==> config.mk <==
export PLATFORM = ihp-sg13g2
export DESIGN_NAME = line_fetch_ctrl
export DESIGN_NICKNAME = d
export VERILOG_FILES = /design/src/rtl/line_fetch_ctrl_pkg.sv /design/src/rtl/line_fetch_col_mask.sv /design/src/rtl/line_fetch_ctrl.sv
export SDC_FILE = /design/constraint.sdc
export NUM_CORES = 1
export LEC_CHECK = 0
export ABC_CLOCK_PERIOD_IN_PS = 2800
export CORE_UTILIZATION = 60
export DETAILED_ROUTE_END_ITERATION = 7
export DONT_BUFFER_PORTS = 1
export GPL_TIMING_DRIVEN = 0
export PLACE_DENSITY = 0.78
export SLEW_MARGIN = 5
export SYNTH_ARGS = -nofsm -noshare
export SYNTH_HDL_FRONTEND = slang
export SYNTH_SLANG_ARGS = --single-unit
==> constraint.sdc <==
create_clock -name i_clk -period 2.8 [get_ports i_clk]
set_input_delay 0.28 -clock i_clk [delete_from_list [all_inputs] [get_ports i_clk]]
set_output_delay 0.28 -clock i_clk [all_outputs]
set_load 0.1 [all_outputs]
==> src/rtl/line_fetch_ctrl_pkg.sv <==
// Shared constants, FSM state codes and address helper for the line fetch controller.
// Blanking of off-frame columns is enabled with the LINE_FETCH_BLANK_EN macro.
package line_fetch_ctrl_pkg;

    localparam int BYTES_PER_PIXEL   = 4;
    localparam int DEF_LINE_PIXELS   = 1024;
    localparam int DEF_ACTIVE_PIXELS = 640;
    localparam int DEF_BURST_WORDS   = 16;
    localparam int COL_W             = 11;

    typedef enum logic [1:0] {
        ST_IDLE = 2'd0,
        ST_REQ  = 2'd1,
        ST_DATA = 2'd2,
        ST_DONE = 2'd3
    } lf_state_e;

    // Byte address of the first fetched pixel; wraps modulo 2^32 in both directions.
    function automatic logic [31:0] line_start_addr(input logic [31:0]      base,
                                                    input logic [COL_W-1:0] off,
                                                    input logic             dir);
        logic [31:0] delta;
        delta = 32'(off) << $clog2(BYTES_PER_PIXEL);
        return dir ? (base - delta) : (base + delta);
    endfunction

endpackage

==> src/rtl/line_fetch_col_mask.sv <==
// Flags a column as off-frame from the latched horizontal offset and direction.
// Only compiled in when LINE_FETCH_BLANK_EN is defined.
`ifdef LINE_FETCH_BLANK_EN
module line_fetch_col_mask
    import line_fetch_ctrl_pkg::*;
#(
    parameter int ACTIVE_PIXELS = DEF_ACTIVE_PIXELS
) (
    input  logic [COL_W-1:0] i_col,
    input  logic [COL_W-1:0] i_off,
    input  logic             i_dir,
    output logic             o_blank
);

    logic [COL_W:0] src_col;

    always_comb begin
        src_col = {1'b0, i_col} + {1'b0, i_off};
        o_blank = (i_col >= COL_W'(ACTIVE_PIXELS));
        if (i_dir) begin
            o_blank = o_blank | (i_col < i_off);
        end else begin
            o_blank = o_blank | (src_col >= (COL_W+1)'(ACTIVE_PIXELS));
        end
    end

endmodule
`endif

==> src/rtl/line_fetch_ctrl.sv <==
// Fetches one stored line as sequential MPMC bursts and re-emits it as a column-tagged pixel stream.
// Define LINE_FETCH_BLANK_EN to force off-frame source columns to black.
module line_fetch_ctrl
    import line_fetch_ctrl_pkg::*;
#(
    parameter int LINE_PIXELS   = DEF_LINE_PIXELS,
    parameter int ACTIVE_PIXELS = DEF_ACTIVE_PIXELS,
    parameter int BURST_WORDS   = DEF_BURST_WORDS,
    parameter int DATA_W        = 32
) (
    input  logic              i_clk,
    input  logic              i_rst,
    input  logic              i_line_start,
    input  logic [31:0]       i_line_addr,
    input  logic [COL_W-1:0]  i_x_off,
    input  logic              i_x_dir,
    output logic              o_rd_req,
    output logic [31:0]       o_rd_addr,
    input  logic              i_rd_ack,
    input  logic [DATA_W-1:0] i_rd_data,
    input  logic              i_rd_valid,
    output logic [DATA_W-1:0] o_pix_data,
    output logic [COL_W-1:0]  o_pix_col,
    output logic              o_pix_valid,
    output logic              o_busy,
    output logic              o_line_done,
    output logic              o_overrun
);

    localparam int NUM_BURSTS = LINE_PIXELS / BURST_WORDS;
    localparam int BCNT_W     = (NUM_BURSTS > 1) ? $clog2(NUM_BURSTS) : 1;
    localparam int WCNT_W     = (BURST_WORDS > 1) ? $clog2(BURST_WORDS) : 1;

    localparam logic [31:0]       BURST_BYTES = 32'(BURST_WORDS * BYTES_PER_PIXEL);
    localparam logic [BCNT_W-1:0] LAST_BURST  = BCNT_W'(NUM_BURSTS - 1);
    localparam logic [WCNT_W-1:0] LAST_WORD   = WCNT_W'(BURST_WORDS - 1);

    if (LINE_PIXELS % BURST_WORDS != 0) begin : g_bad_burst
        $error("LINE_PIXELS must be a multiple of BURST_WORDS");
    end
    if (ACTIVE_PIXELS > LINE_PIXELS) begin : g_bad_active
        $error("ACTIVE_PIXELS must not exceed LINE_PIXELS");
    end

    lf_state_e         state_q, state_d;
    logic [31:0]       rd_addr_q, rd_addr_d;
    logic [BCNT_W-1:0] burst_cnt_q, burst_cnt_d;
    logic [WCNT_W-1:0] word_cnt_q, word_cnt_d;
    logic [COL_W-1:0]  col_q, col_d;
    logic [DATA_W-1:0] pix_data_q, pix_data_d;
    logic [COL_W-1:0]  pix_col_q, pix_col_d;
    logic              pix_valid_q, pix_valid_d;
    logic              line_done_q, line_done_d;
    logic              overrun_q, overrun_d;
    logic              blank;

`ifdef LINE_FETCH_BLANK_EN
    logic [COL_W-1:0]  off_q, off_d;
    logic              dir_q, dir_d;

    line_fetch_col_mask #(
        .ACTIVE_PIXELS (ACTIVE_PIXELS)
    ) u_col_mask (
        .i_col   (col_q),
        .i_off   (off_q),
        .i_dir   (dir_q),
        .o_blank (blank)
    );
`else
    assign blank = 1'b0;
`endif

    always_comb begin
        state_d     = state_q;
        rd_addr_d   = rd_addr_q;
        burst_cnt_d = burst_cnt_q;
        word_cnt_d  = word_cnt_q;
        col_d       = col_q;
        pix_data_d  = pix_data_q;
        pix_col_d   = pix_col_q;
        pix_valid_d = 1'b0;
        line_done_d = 1'b0;
        overrun_d   = overrun_q;
`ifdef LINE_FETCH_BLANK_EN
        off_d       = off_q;
        dir_d       = dir_q;
`endif

        // A start pulse is only accepted in IDLE; anywhere else it is flagged.
        if (i_line_start && (state_q != ST_IDLE)) begin
            overrun_d = 1'b1;
        end

        case (state_q)
            ST_IDLE: begin
                if (i_line_start) begin
                    state_d     = ST_REQ;
                    rd_addr_d   = line_start_addr(i_line_addr, i_x_off, i_x_dir);
                    burst_cnt_d = '0;
                    word_cnt_d  = '0;
                    col_d       = '0;
`ifdef LINE_FETCH_BLANK_EN
                    off_d       = i_x_off;
                    dir_d       = i_x_dir;
`endif
                end
            end
            ST_REQ: begin
                if (i_rd_ack) begin
                    state_d = ST_DATA;
                end
            end
            ST_DATA: begin
                if (i_rd_valid) begin
                    pix_valid_d = 1'b1;
                    pix_data_d  = blank ? '0 : i_rd_data;
                    pix_col_d   = col_q;
                    col_d       = col_q + 1'b1;
                    word_cnt_d  = word_cnt_q + 1'b1;
                    if (word_cnt_q == LAST_WORD) begin
                        word_cnt_d = '0;
                        if (burst_cnt_q == LAST_BURST) begin
                            state_d = ST_DONE;
                        end else begin
                            burst_cnt_d = burst_cnt_q + 1'b1;
                            rd_addr_d   = rd_addr_q + BURST_BYTES;
                            state_d     = ST_REQ;
                        end
                    end
                end
            end
            ST_DONE: begin
                state_d     = ST_IDLE;
                line_done_d = 1'b1;
            end
            default: state_d = ST_IDLE;
        endcase
    end

    always_ff @(posedge i_clk) begin
        if (i_rst) begin
            state_q     <= ST_IDLE;
            rd_addr_q   <= '0;
            burst_cnt_q <= '0;
            word_cnt_q  <= '0;
            col_q       <= '0;
            pix_data_q  <= '0;
            pix_col_q   <= '0;
            pix_valid_q <= 1'b0;
            line_done_q <= 1'b0;
            overrun_q   <= 1'b0;
        end else begin
            state_q     <= state_d;
            rd_addr_q   <= rd_addr_d;
            burst_cnt_q <= burst_cnt_d;
            word_cnt_q  <= word_cnt_d;
            col_q       <= col_d;
            pix_data_q  <= pix_data_d;
            pix_col_q   <= pix_col_d;
            pix_valid_q <= pix_valid_d;
            line_done_q <= line_done_d;
            overrun_q   <= overrun_d;
        end
    end

`ifdef LINE_FETCH_BLANK_EN
    always_ff @(posedge i_clk) begin
        if (i_rst) begin
            off_q <= '0;
            dir_q <= 1'b0;
        end else begin
            off_q <= off_d;
            dir_q <= dir_d;
        end
    end
`endif

    assign o_rd_req    = (state_q == ST_REQ);
    assign o_rd_addr   = rd_addr_q;
    assign o_busy      = (state_q != ST_IDLE);
    assign o_pix_data  = pix_data_q;
    assign o_pix_col   = pix_col_q;
    assign o_pix_valid = pix_valid_q;
    assign o_line_done = line_done_q;
    assign o_overrun   = overrun_q;

endmodule

==> impl_metrics.tcl, run 1 <==
set metrics [dict create \
    outcome "finished with violations" \
    violations "fanout limit" \
    synth-seq-area-share_pct 39.3 \
    critPathKind "input port to flip-flop" \
    metal3_usage_pct 16.9 \
    rsz0062_at_grt "false" \
    vias 6608 \
    drt_wl_total_um 27900 \
    drtIter0Drc 377 \
    io-pin-count 161 \
    coreArea_um2 20200 \
    row_count 37 \
    n_fill_cell 1022 \
    route.metal3.wl_um 11700 \
    start_kind "input port" \
    nets 1145 \
    hp-class "input port to flip-flop" \
    crit_fanout 8 \
    drive_gt1_share_pct 5.41 \
    setup_tns_ns 0 \
    syn_to_final_growth_pct 14.8 \
    slew_headroom_pct 62.8 \
    finalCriticalPeriod_ns 2.56 \
    multi_input_area_um2 6720 \
    finClkSkew_ns 0.00275 \
    wl_metal4_um 1120 \
    hold_slack_ns 0.0903 \
    ys_ff_latch 101 \
    grt_pass1_wl_um 42800 \
    synth_cell_types 40 \
    p_leak_nw 421 \
    yosysWarnings 1 \
    cp-end-kind "flip-flop" \
    metal2_usage_pct 30.9 \
    die_h_um 180 \
    tap_cells 0 \
    grt_antenna_before_repair 0 \
    drc 0 \
    final_util_pct 71.6 \
    ir_worst_vdd_uv 3640 \
    powerDensity_nw_per_um2 282 \
    globalplace.congestion 0.501 \
    fp.dieArea_um2 32400 \
    syn_avg_cell_area_um2 14.0 \
    grt_pass1_vias 6411 \
    drt-pass1-iter-count 5 \
    cts_tree "done" \
    regArea_um2 4950 \
    port_buffers 0 \
    synth_area_um2 12600 \
    clk_path_buf_depth 2 \
    worst_ep_required_time_ns 2.97 \
    fmax_mhz 390 \
    hold_viol 0 \
    worst_pin_slew_ns 0.932 \
    cts_buffers 17 \
    finalSetupViolCount 0 \
    hold_buffers 0 \
    ant_nets 0 \
    h-tree-depth 4 \
    cts_num_sinks 101 \
    dpl.hpwl_um 22900 \
    use_metal4_pct 0 \
    final_max_slew_viol_count 0 \
    diodes 0 \
    min_period_over_period_pct 91.5 \
    synth_cells 899 \
    maxCapViolations 0 \
    clk_latency_ns 0.30 \
    via_per_inst 6.16 \
    track_usage_pct 11.6 \
    drv_fanout 1 \
    wl_metal2_um 15000 \
    path_clk_slew_ns 0.03 \
    grt_busiest_layer "Metal2" \
    synth_ff_type "dfrbpq_1" \
    die_x_um 180 \
    grt_max_degree 17 \
    wl_per_cell_um 26.0 \
    arrival_ns 2.73 \
    grt-ovfl-total 0 \
    clockRootBuffer "buf_8" \
    start_util_pct 62.4 \
]
[synth_stat cells, types with 2 or more instances]
| library cell | instances | area share (%) |
|---|---|---|
| a22oi_1 | 17 | 1.5 |
| buf_2 | 10 | 0.72 |
| mux2_2 | 6 | 0.95 |
| a221oi_1 | 16 | 1.8 |
| and2_1 | 22 | 1.6 |
| or3_1 | 10 | 1.0 |
| nor4_1 | 13 | 1.1 |
| nand3_1 | 36 | 2.6 |
| nand3b_1 | 5 | 0.50 |
| and4_1 | 10 | 1.2 |
| a21oi_2 | 2 | 0.23 |
| o21ai_1 | 59 | 4.2 |
| a21o_1 | 11 | 1.1 |
| nor2_1 | 77 | 4.4 |
| nand2_1 | 141 | 8.1 |
| buf_1 | 62 | 3.6 |
| xor2_1 | 21 | 2.4 |
| buf_16 | 2 | 0.72 |
| a21oi_1 | 94 | 6.8 |
| and3_1 | 9 | 0.91 |
| mux2_1 | 11 | 1.6 |
| buf_4 | 8 | 0.92 |
| inv_1 | 23 | 0.99 |
| nand2_2 | 2 | 0.17 |
| dfrbpq_1 | 101 | 39 |
| or2_1 | 14 | 1.0 |
| nand4_1 | 18 | 1.6 |
| nor2b_1 | 20 | 1.4 |
| nand2b_1 | 19 | 1.4 |
| or3_2 | 2 | 0.23 |
| nor3_2 | 2 | 0.26 |
| xnor2_1 | 29 | 3.3 |
| nor3_1 | 19 | 1.4 |
| buf_8 | 2 | 0.37 |
[metrics by stage]
stage	total power (W)	worst slack (ns)	std cells	instance area, um2
global route	0.00421	0.103	1073	14500
floorplan	0.00266	0.526	999	13300
detailed placement	0.00280	-0.132	1045	13700
finish	0.00408	0.237	1073	14500
CTS	0.00409	0.162	1073	14500
global placement	0.00277	0.305	999	13300
[logic make-up after synthesis]
| kind of cell | after synthesis | share of synthesized area, % |
|---|---|---|
| AO/OA/AOI/OAI | 200 | 15.8 |
| XOR/XNOR | 50 | 5.76 |
| buffers and inverters | 107 | 7.30 |
| flip-flops | 101 | 39.3 |
| multiplexers | 17 | 2.53 |
| other | 1 | 0.0576 |
| AND/OR/NAND/NOR | 423 | 29.3 |
[critical path, cell delays in order]
cell,delay [ns]
buf_8,0.07
nor4_2,0.13
buf_4,0.12
buf_1,0.15
and2_1,0.12
buf_4,0.09
buf_1,0.17
a22oi_1,0.13
and4_1,0.15
and2_1,0.08
buf_2,0.08
a221oi_1,0.16
buf_4,0.16
a21o_2,0.12
buf_8,0.09
buf_16,0.07
buf_2,0.13
mux2_2,0.21
xor2_1,0.12
a21oi_1,0.10
[worst paths after layout]
check,startpoint,endpoint,slack (ns),cells after the start
setup / recovery,i_x_off[1],o_rd_addr[18],0.24,20
hold / removal,i_rd_data[20],o_pix_data[20],0.09,2
setup reg to reg,o_rd_addr[6],o_rd_addr[31],0.27,14
hold reg to reg,col_q[7],o_pix_col[7],0.31,2
[sequential cells by signal, indices dropped and copies added (netlist names)]
register,cells
burst_cnt_q,6
col_q,11
o_line_done,1
o_overrun,1
o_pix_col,11
o_pix_data,32
o_pix_valid,1
o_rd_addr,32
state_q,2
word_cnt_q,4
[cell type report]
cell class | instances | area share [%]
Inverter | 23 | 0.865
Buffer | 84 | 5.49
Clock buffer | 17 | 5.18
Multi-Input combinational cell | 690 | 46.5
Clock inverter | 11 | 0.414
Timing Repair Buffer | 46 | 2.32
Sequential cell | 101 | 34.2
Tie cell | 101 | 5.07
[per-layer routing]
| layer | vias up | share of wire (%) |
|---|---|---|
| Metal2 | 2994 | 54 |
| Metal3 | 201 | 42 |
| Metal5 | - | 0.13 |
| Metal1 | 3407 | - |
| Metal4 | 6 | 4.0 |
[placed cells by master (no fill, tap or decap), types with 2 or more instances in the layout]
cell      netlist  layout
a21o_1         11      11
nand3b_1        5       5
nand3_1        36      36
mux2_2          6       6
nor2b_1        20      20
buf_4           8       8
a21oi_1        94      94
and3_1          9       9
nor2_1         77      77
inv_1          23      34
or3_1          10      10
buf_1          62     107
nand2b_1       19      19
nor3_1         19      19
nor3_2          2       2
a221oi_1       16      16
and4_1         10      10
buf_2          10      11
buf_16          2      18
nand4_1        18      18
nand2_2         2       2
nor4_1         13      13
xnor2_1        29      29
and2_1         22      22
or3_2           2       2
nand2_1       141     141
buf_8           2       3
xor2_1         21      21
dfrbpq_1      101     101
a21oi_2         2       2
or2_1          14      14
o21ai_1        59      59
mux2_1         11      11
tiehi           1     101
a22oi_1        17      17
[report_power, final]
group / total, W / internal, W / switching [W]
registers: 0.00230 / 0.00204 / 0.000261
clock network: 0.00129 / 0.000867 / 0.000428
logic: 0.000483 / 0.000193 / 0.000290
total: 0.00408 / 0.00310 / 0.000979
[what timing repair did]
item | 4_1_cts | 5_1_grt
endpoints found under the setup margin | 0 | 1
setup buffers | 0 | 0
gates resized for setup | 0 | 1
Power figures use the tool's default switching activity.
==> run 2, diff against run 1 <==
--- a/config.mk
+++ b/config.mk
@@ -5,13 +5,14 @@
 export SDC_FILE = /design/constraint.sdc
 export NUM_CORES = 1
 export LEC_CHECK = 0
+export ABC_AREA = 1
 export ABC_CLOCK_PERIOD_IN_PS = 2800
 export CORE_UTILIZATION = 60
 export DETAILED_ROUTE_END_ITERATION = 7
 export DONT_BUFFER_PORTS = 1
 export GPL_TIMING_DRIVEN = 0
 export PLACE_DENSITY = 0.78
-export SLEW_MARGIN = 5
+export SLEW_MARGIN = 30
 export SYNTH_ARGS = -nofsm -noshare
 export SYNTH_HDL_FRONTEND = slang
 export SYNTH_SLANG_ARGS = --single-unit
==> impl_metrics.tcl, run 2 <==
set metrics [dict create \
    outcome "finished with violations" \
    violations "fanout limit, setup timing" \
    synth_area_um2 11500 \
    worst_pin_slew_ns 0.969 \
    clk_latency_ns 0.34 \
    crit_fanout 3 \
    arrival_ns 3.16 \
    clk_path_buf_depth 2 \
    grt_pass1_wl_um 41200 \
    worst_ep_required_time_ns 3.02 \
    cp-end-kind "flip-flop" \
    rrSetupSlack_ns -0.14 \
    maxCapViolations 0 \
    rr_startpoint "o_rd_addr[6]" \
    ir_worst_vdd_uv 10200 \
    cts_buffers 17 \
    port_buffers 0 \
    rr_worst_depth 35 \
    crit_start "o_rd_addr[6]" \
    slowest_stage "dfrbpq_2" \
    wl_per_cell_um 23.1 \
    diodes 0 \
    worst_r2r_endpoint "o_rd_addr[31]" \
    yosysMostFrequentCell "inv_1" \
    place_inst 1002 \
    path_clk_slew_ns 0.04 \
    p_leak_nw 376 \
    yosysWarnings 1 \
    drt_wl_total_um 25800 \
    slew_headroom_pct 61.3 \
    ant_nets 0 \
    endpoint "o_rd_addr[31]" \
    row_count 36 \
    wl_metal2_um 13500 \
    yosys.area.top_type_share_pct 43.0 \
    ys_ff_latch 101 \
    synth_cell_types 32 \
    drt-pass1-iter-count 5 \
    drv_fanout 1 \
    cts_tree "done" \
    h-tree-depth 4 \
    setup_tns_ns -0.236 \
    coreArea_um2 18700 \
    final_util_pct 72.8 \
    critPathTopFamily "simple AND/OR/NAND/NOR gates" \
    die_h_um 173 \
    finalCriticalPeriod_ns 2.94 \
    finClkSkew_ns 0.00728 \
    hold_buffers 0 \
    powerDensity_nw_per_um2 414 \
    synth-seq-area-share_pct 43.0 \
    start_kind "flip-flop" \
    final_max_slew_viol_count 0 \
    clockRootBuffer "buf_4" \
    path_common_cell "nand2_2" \
    io-pin-count 161 \
    synth_ff_type "dfrbpq_1" \
    critPathKind "flip-flop to flip-flop" \
    route.metal3.wl_um 11100 \
    crit_buf_inv 9 \
    synth.area.top_cells "dfrbpq_1 (43%), a21oi_1 (9.0%), o21ai_1 (8.2%)" \
    syn_to_final_growth_pct 18.7 \
    fp.dieArea_um2 30100 \
    grt_max_degree 17 \
    grt-ovfl-total 0 \
    synthTopCellsByCount "inv_1 (132), nor2_1 (116), a21oi_1 (114), o21ai_1 (104), dfrbpq_1 (101)" \
    drc 0 \
    nets 1185 \
    layout_common_cells "buf_1 (147), inv_1 (142), nor2_1 (112), a21oi_1 (112), o21ai_1 (104)" \
    power_w 0.00564 \
    synth_cells 866 \
    globalplace.congestion 0.546 \
    start_util_pct 61.3 \
    cp.depth 35 \
    hold_viol 0 \
    drtIter0Drc 383 \
    yosysTopAreaCell "dfrbpq_1" \
    finalSetupViolCount 3 \
    fmax_mhz 340 \
    syn_avg_cell_area_um2 13.3 \
    grt_antenna_before_repair 0 \
    vias 6229 \
    crit_path_max_incr_delay_ns 0.34 \
    n_fill_cell 944 \
    min_period_over_period_pct 105 \
    drive_gt1_share_pct 8.86 \
    stdcell_count 1117 \
    dpl.hpwl_um 19500 \
    wl_metal4_um 1120 \
    hp-class "input port to flip-flop" \
    track_usage_pct 11.8 \
    die_x_um 173 \
    via_per_inst 5.58 \
    rsz0062_at_grt "true" \
    final_common_cell "buf_1" \
    grt_pass1_vias 6323 \
    tap_cells 0 \
    cts_num_sinks 101 \
    layout_setup_ws_ns -0.138 \
]
-- run 2: worst register-to-register path: cells and delay by family, from the launching register on --
kind	cells	stage delay, ns
buffers and inverters	9	0.45
DFF	1	0.34
xor gates and xnor gates	1	0.13
AOI/OAI and AO/OA	2	0.15
and+or+nand+nor	23	1.78
-- run 2: kinds of logic after synthesis --
family | share of synthesized area (%)
simple gates | 23.0
compound gates | 19.6
flops | 43.0
buf+inv | 10.3
xor+xnor | 4.04
other cells | 0.0631
-- run 2: worst min-delay path by stage --
| stage | to | cells after the start | slack [ns] | from |
|---|---|---|---|---|
| 2_1_floorplan | word_cnt_q[1] | 2 | 0.26 | word_cnt_q[1] |
| 3_3_place_gp | word_cnt_q[2] | 2 | 0.28 | word_cnt_q[2] |
| 3_5_place_dp | word_cnt_q[3] | 2 | 0.28 | word_cnt_q[3] |
| 4_1_cts | o_pix_data[31] | 2 | 0.02 | i_rd_data[31] |
| 5_1_grt | o_pix_data[2] | 2 | 0.01 | i_rd_data[2] |
| 6_report | o_pix_data[12] | 2 | 0.04 | i_rd_data[12] |
-- run 2: routing by layer --
metal | part of all wire [%] | global-route usage (%) | up-vias
Metal1 | - | - | 3291
Metal2 | 52 | 29.7 | 2731
Metal3 | 43 | 17.9 | 205
Metal4 | 4.4 | 1.03 | 2
Metal5 | 0.027 | 0 | -
-- run 2: where the power goes --
part | switching, W | total, W | internal [W]
Combinational | 0.000714 | 0.00109 | 0.000372
Clock | 0.000377 | 0.000837 | 0.000460
Sequential | 0.00130 | 0.00372 | 0.00242
Total | 0.00239 | 0.00564 | 0.00325
-- run 2: layout make-up --
cell class / instances / area (um2) / area share (%)
Tie cell: 101 / 733 / 5.37
Inverter: 143 / 833 / 6.10
Timing Repair Buffer: 119 / 869 / 6.37
Sequential cell: 101 / 4960 / 36.3
Clock inverter: 11 / 59.9 / 0.439
Clock buffer: 21 / 421 / 3.08
Buffer: 38 / 357 / 2.62
Multi-Input combinational cell: 583 / 5420 / 39.7
-- run 2: what timing repair did --
action,CTS,global route
resized for setup,3,15
setup buffers,98,20
pin swaps,15,15
setup endpoints to repair,4,22
-- run 2: stage by stage --
step	area (um2)	hold WS (ns)	setup slack [ns]
after global routing	13600	0.0126	-0.332
after CTS	13700	0.0191	-0.0609
after detailed placement	12500	0.280	-0.274
after global placement	12200	0.276	-0.179
after floorplan	12200	0.265	0.00726
final	13600	0.0372	-0.138
==> run 3, diff against run 2 <==
==> constraint.sdc (replaced) <==
create_clock -name i_clk -period 2.8 [get_ports i_clk]
set_input_delay 0.28 -clock i_clk [delete_from_list [all_inputs] [get_ports i_clk]]
set_output_delay 0.28 -clock i_clk [all_outputs]
set_load 0.05 [all_outputs]
==> impl_metrics.tcl, run 3 (synthesized netlist as in run 2, its figures left out) <==
set metrics [dict create \
    drtIter0Drc 242 \
    ant_nets 0 \
    drt-pass1-iter-count 4 \
    final_util_pct 69.9 \
    slowest_stage "dfrbpq_2" \
    postLayoutCellArea_um2 13100 \
    finalSetupViolCount 0 \
    rr_worst_depth 34 \
    hold_viol 0 \
    clk_latency_ns 0.34 \
    cts_num_sinks 101 \
    rsz0062_at_grt "true" \
    h-tree-depth 4 \
    hold_start "i_rd_data[10]" \
    route.metal3.wl_um 10500 \
    final_common_cell "inv_1" \
    violations "fanout limit" \
    globalplace.congestion 0.538 \
    final_max_slew_viol_count 0 \
    nets 1123 \
    finalCriticalPeriod_ns 2.77 \
    critPathKind "flip-flop to flip-flop" \
    wl_metal2_um 13000 \
    path_common_cell "nand2_2" \
    io-pin-count 161 \
    clockRootBuffer "buf_4" \
    ir_worst_vdd_uv 5110 \
    drc 0 \
    grt_busiest_layer "Metal2" \
    start_util_pct 61.3 \
    layout_common_cells "inv_1 (142), nor2_1 (115), a21oi_1 (114)" \
    syn_to_final_growth_pct 14.0 \
    arrival_ns 2.99 \
    crit_fanout 3 \
    slew_headroom_pct 79.1 \
    min_period_over_period_pct 99.0 \
    hold_buffers 0 \
    hp-class "input port to flip-flop" \
    powerDensity_nw_per_um2 380 \
    row_count 36 \
    grt_pass1_vias 5708 \
    outcome "finished with violations" \
    clk_path_buf_depth 2 \
    vias 5776 \
    use_metal4_pct 0.105 \
    worst_pin_slew_ns 0.524 \
    start_kind "flip-flop" \
    drv_fanout 1 \
    wl_per_cell_um 22.8 \
    fmax_mhz 361 \
    diodes 0 \
    path_clk_slew_ns 0.04 \
    tap_cells 0 \
    drive_gt1_share_pct 8.18 \
    grt-ovfl-total 0 \
    die_x_um 173 \
    coreArea_um2 18700 \
    setup_tns_ns 0 \
    metal3_usage_pct 16.6 \
    finClkSkew_ns 0.00398 \
    rr_startpoint "o_rd_addr[7]" \
    placed_area_um2 12500 \
    min_path_cells 2 \
    cts_tree "done" \
    worst_ep_required_time_ns 3.02 \
    grt_antenna_before_repair 0 \
    dpl.hpwl_um 19600 \
    drt_wl_total_um 24000 \
    track_usage_pct 10.5 \
    port_buffers 0 \
    p_leak_nw 397 \
    grt_max_degree 17 \
    crit_path_max_incr_delay_ns 0.27 \
    crit_start "o_rd_addr[7]" \
    fp.dieArea_um2 30100 \
    grt_pass1_wl_um 36600 \
    wl_metal4_um 446 \
    cp-end-kind "flip-flop" \
    die_h_um 173 \
    via_per_inst 5.50 \
    cts_buffers 17 \
    maxCapViolations 0 \
    metal2_usage_pct 26.4 \
]
[run 3: cell count changes in the layout (fill, tap and decap cells not counted), sizes merged]
cell	before	now
buf	178	112
[run 3: timing repair]
action	CTS	global route
endpoints found under the setup margin	3	12
pin swaps	2	14
cloned	0	0
setup buffers	2	19
gates resized for setup	4	3
[run 3: area by class of cell]
type | count | area, um2
plain buffers | 38 | 357
clock buffers | 17 | 392
multi-input cells | 583 | 5360
clock inverters | 11 | 59.9
flip-flops and latches | 101 | 4960
tie cells | 101 | 733
inverters | 143 | 829
fillers | 1017 | 5640
repair buffers | 57 | 414
[run 3: routing by layer]
layer / vias to the layer above / share of wire, %
Metal3: 85 / 44
Metal4: 4 / 1.9
Metal5: - / 0.30
Metal2: 2533 / 54
Metal1: 3154 / -
[run 3: where the power goes]
group,switching [W],internal (W)
Combinational,0.000655,0.000360
Clock,0.000366,0.000443
Sequential,0.000733,0.00242
[run 3: path summary, 6_finish.rpt]
check / endpoint / slack [ns]
hold reg to reg: word_cnt_q[1] / 0.29
setup / recovery: o_rd_addr[31] / 0.03
hold / removal: o_pix_data[10] / 0.04
setup reg to reg: o_rd_addr[31] / 0.03
[run 3: through the flow]
step | total power, W | hold WS, ns | setup slack [ns] | instances
after global placement | 0.00410 | 0.276 | -0.0214 | 966
after global routing | 0.00521 | 0.0134 | -0.190 | 1051
after floorplan | 0.00382 | 0.265 | 0.194 | 966
final | 0.00498 | 0.0410 | 0.0289 | 1051
after CTS | 0.00500 | 0.0273 | 0.00728 | 1032
after detailed placement | 0.00419 | 0.284 | -0.102 | 1002
[run 3: worst max-delay path: cells and delay by family, from the launching register on]
kind            cells  cell delay [ns]
xor+xnor            1             0.12
flops               1             0.27
simple gates       23             1.78
compound gates      2             0.14
buf+inv             8             0.32
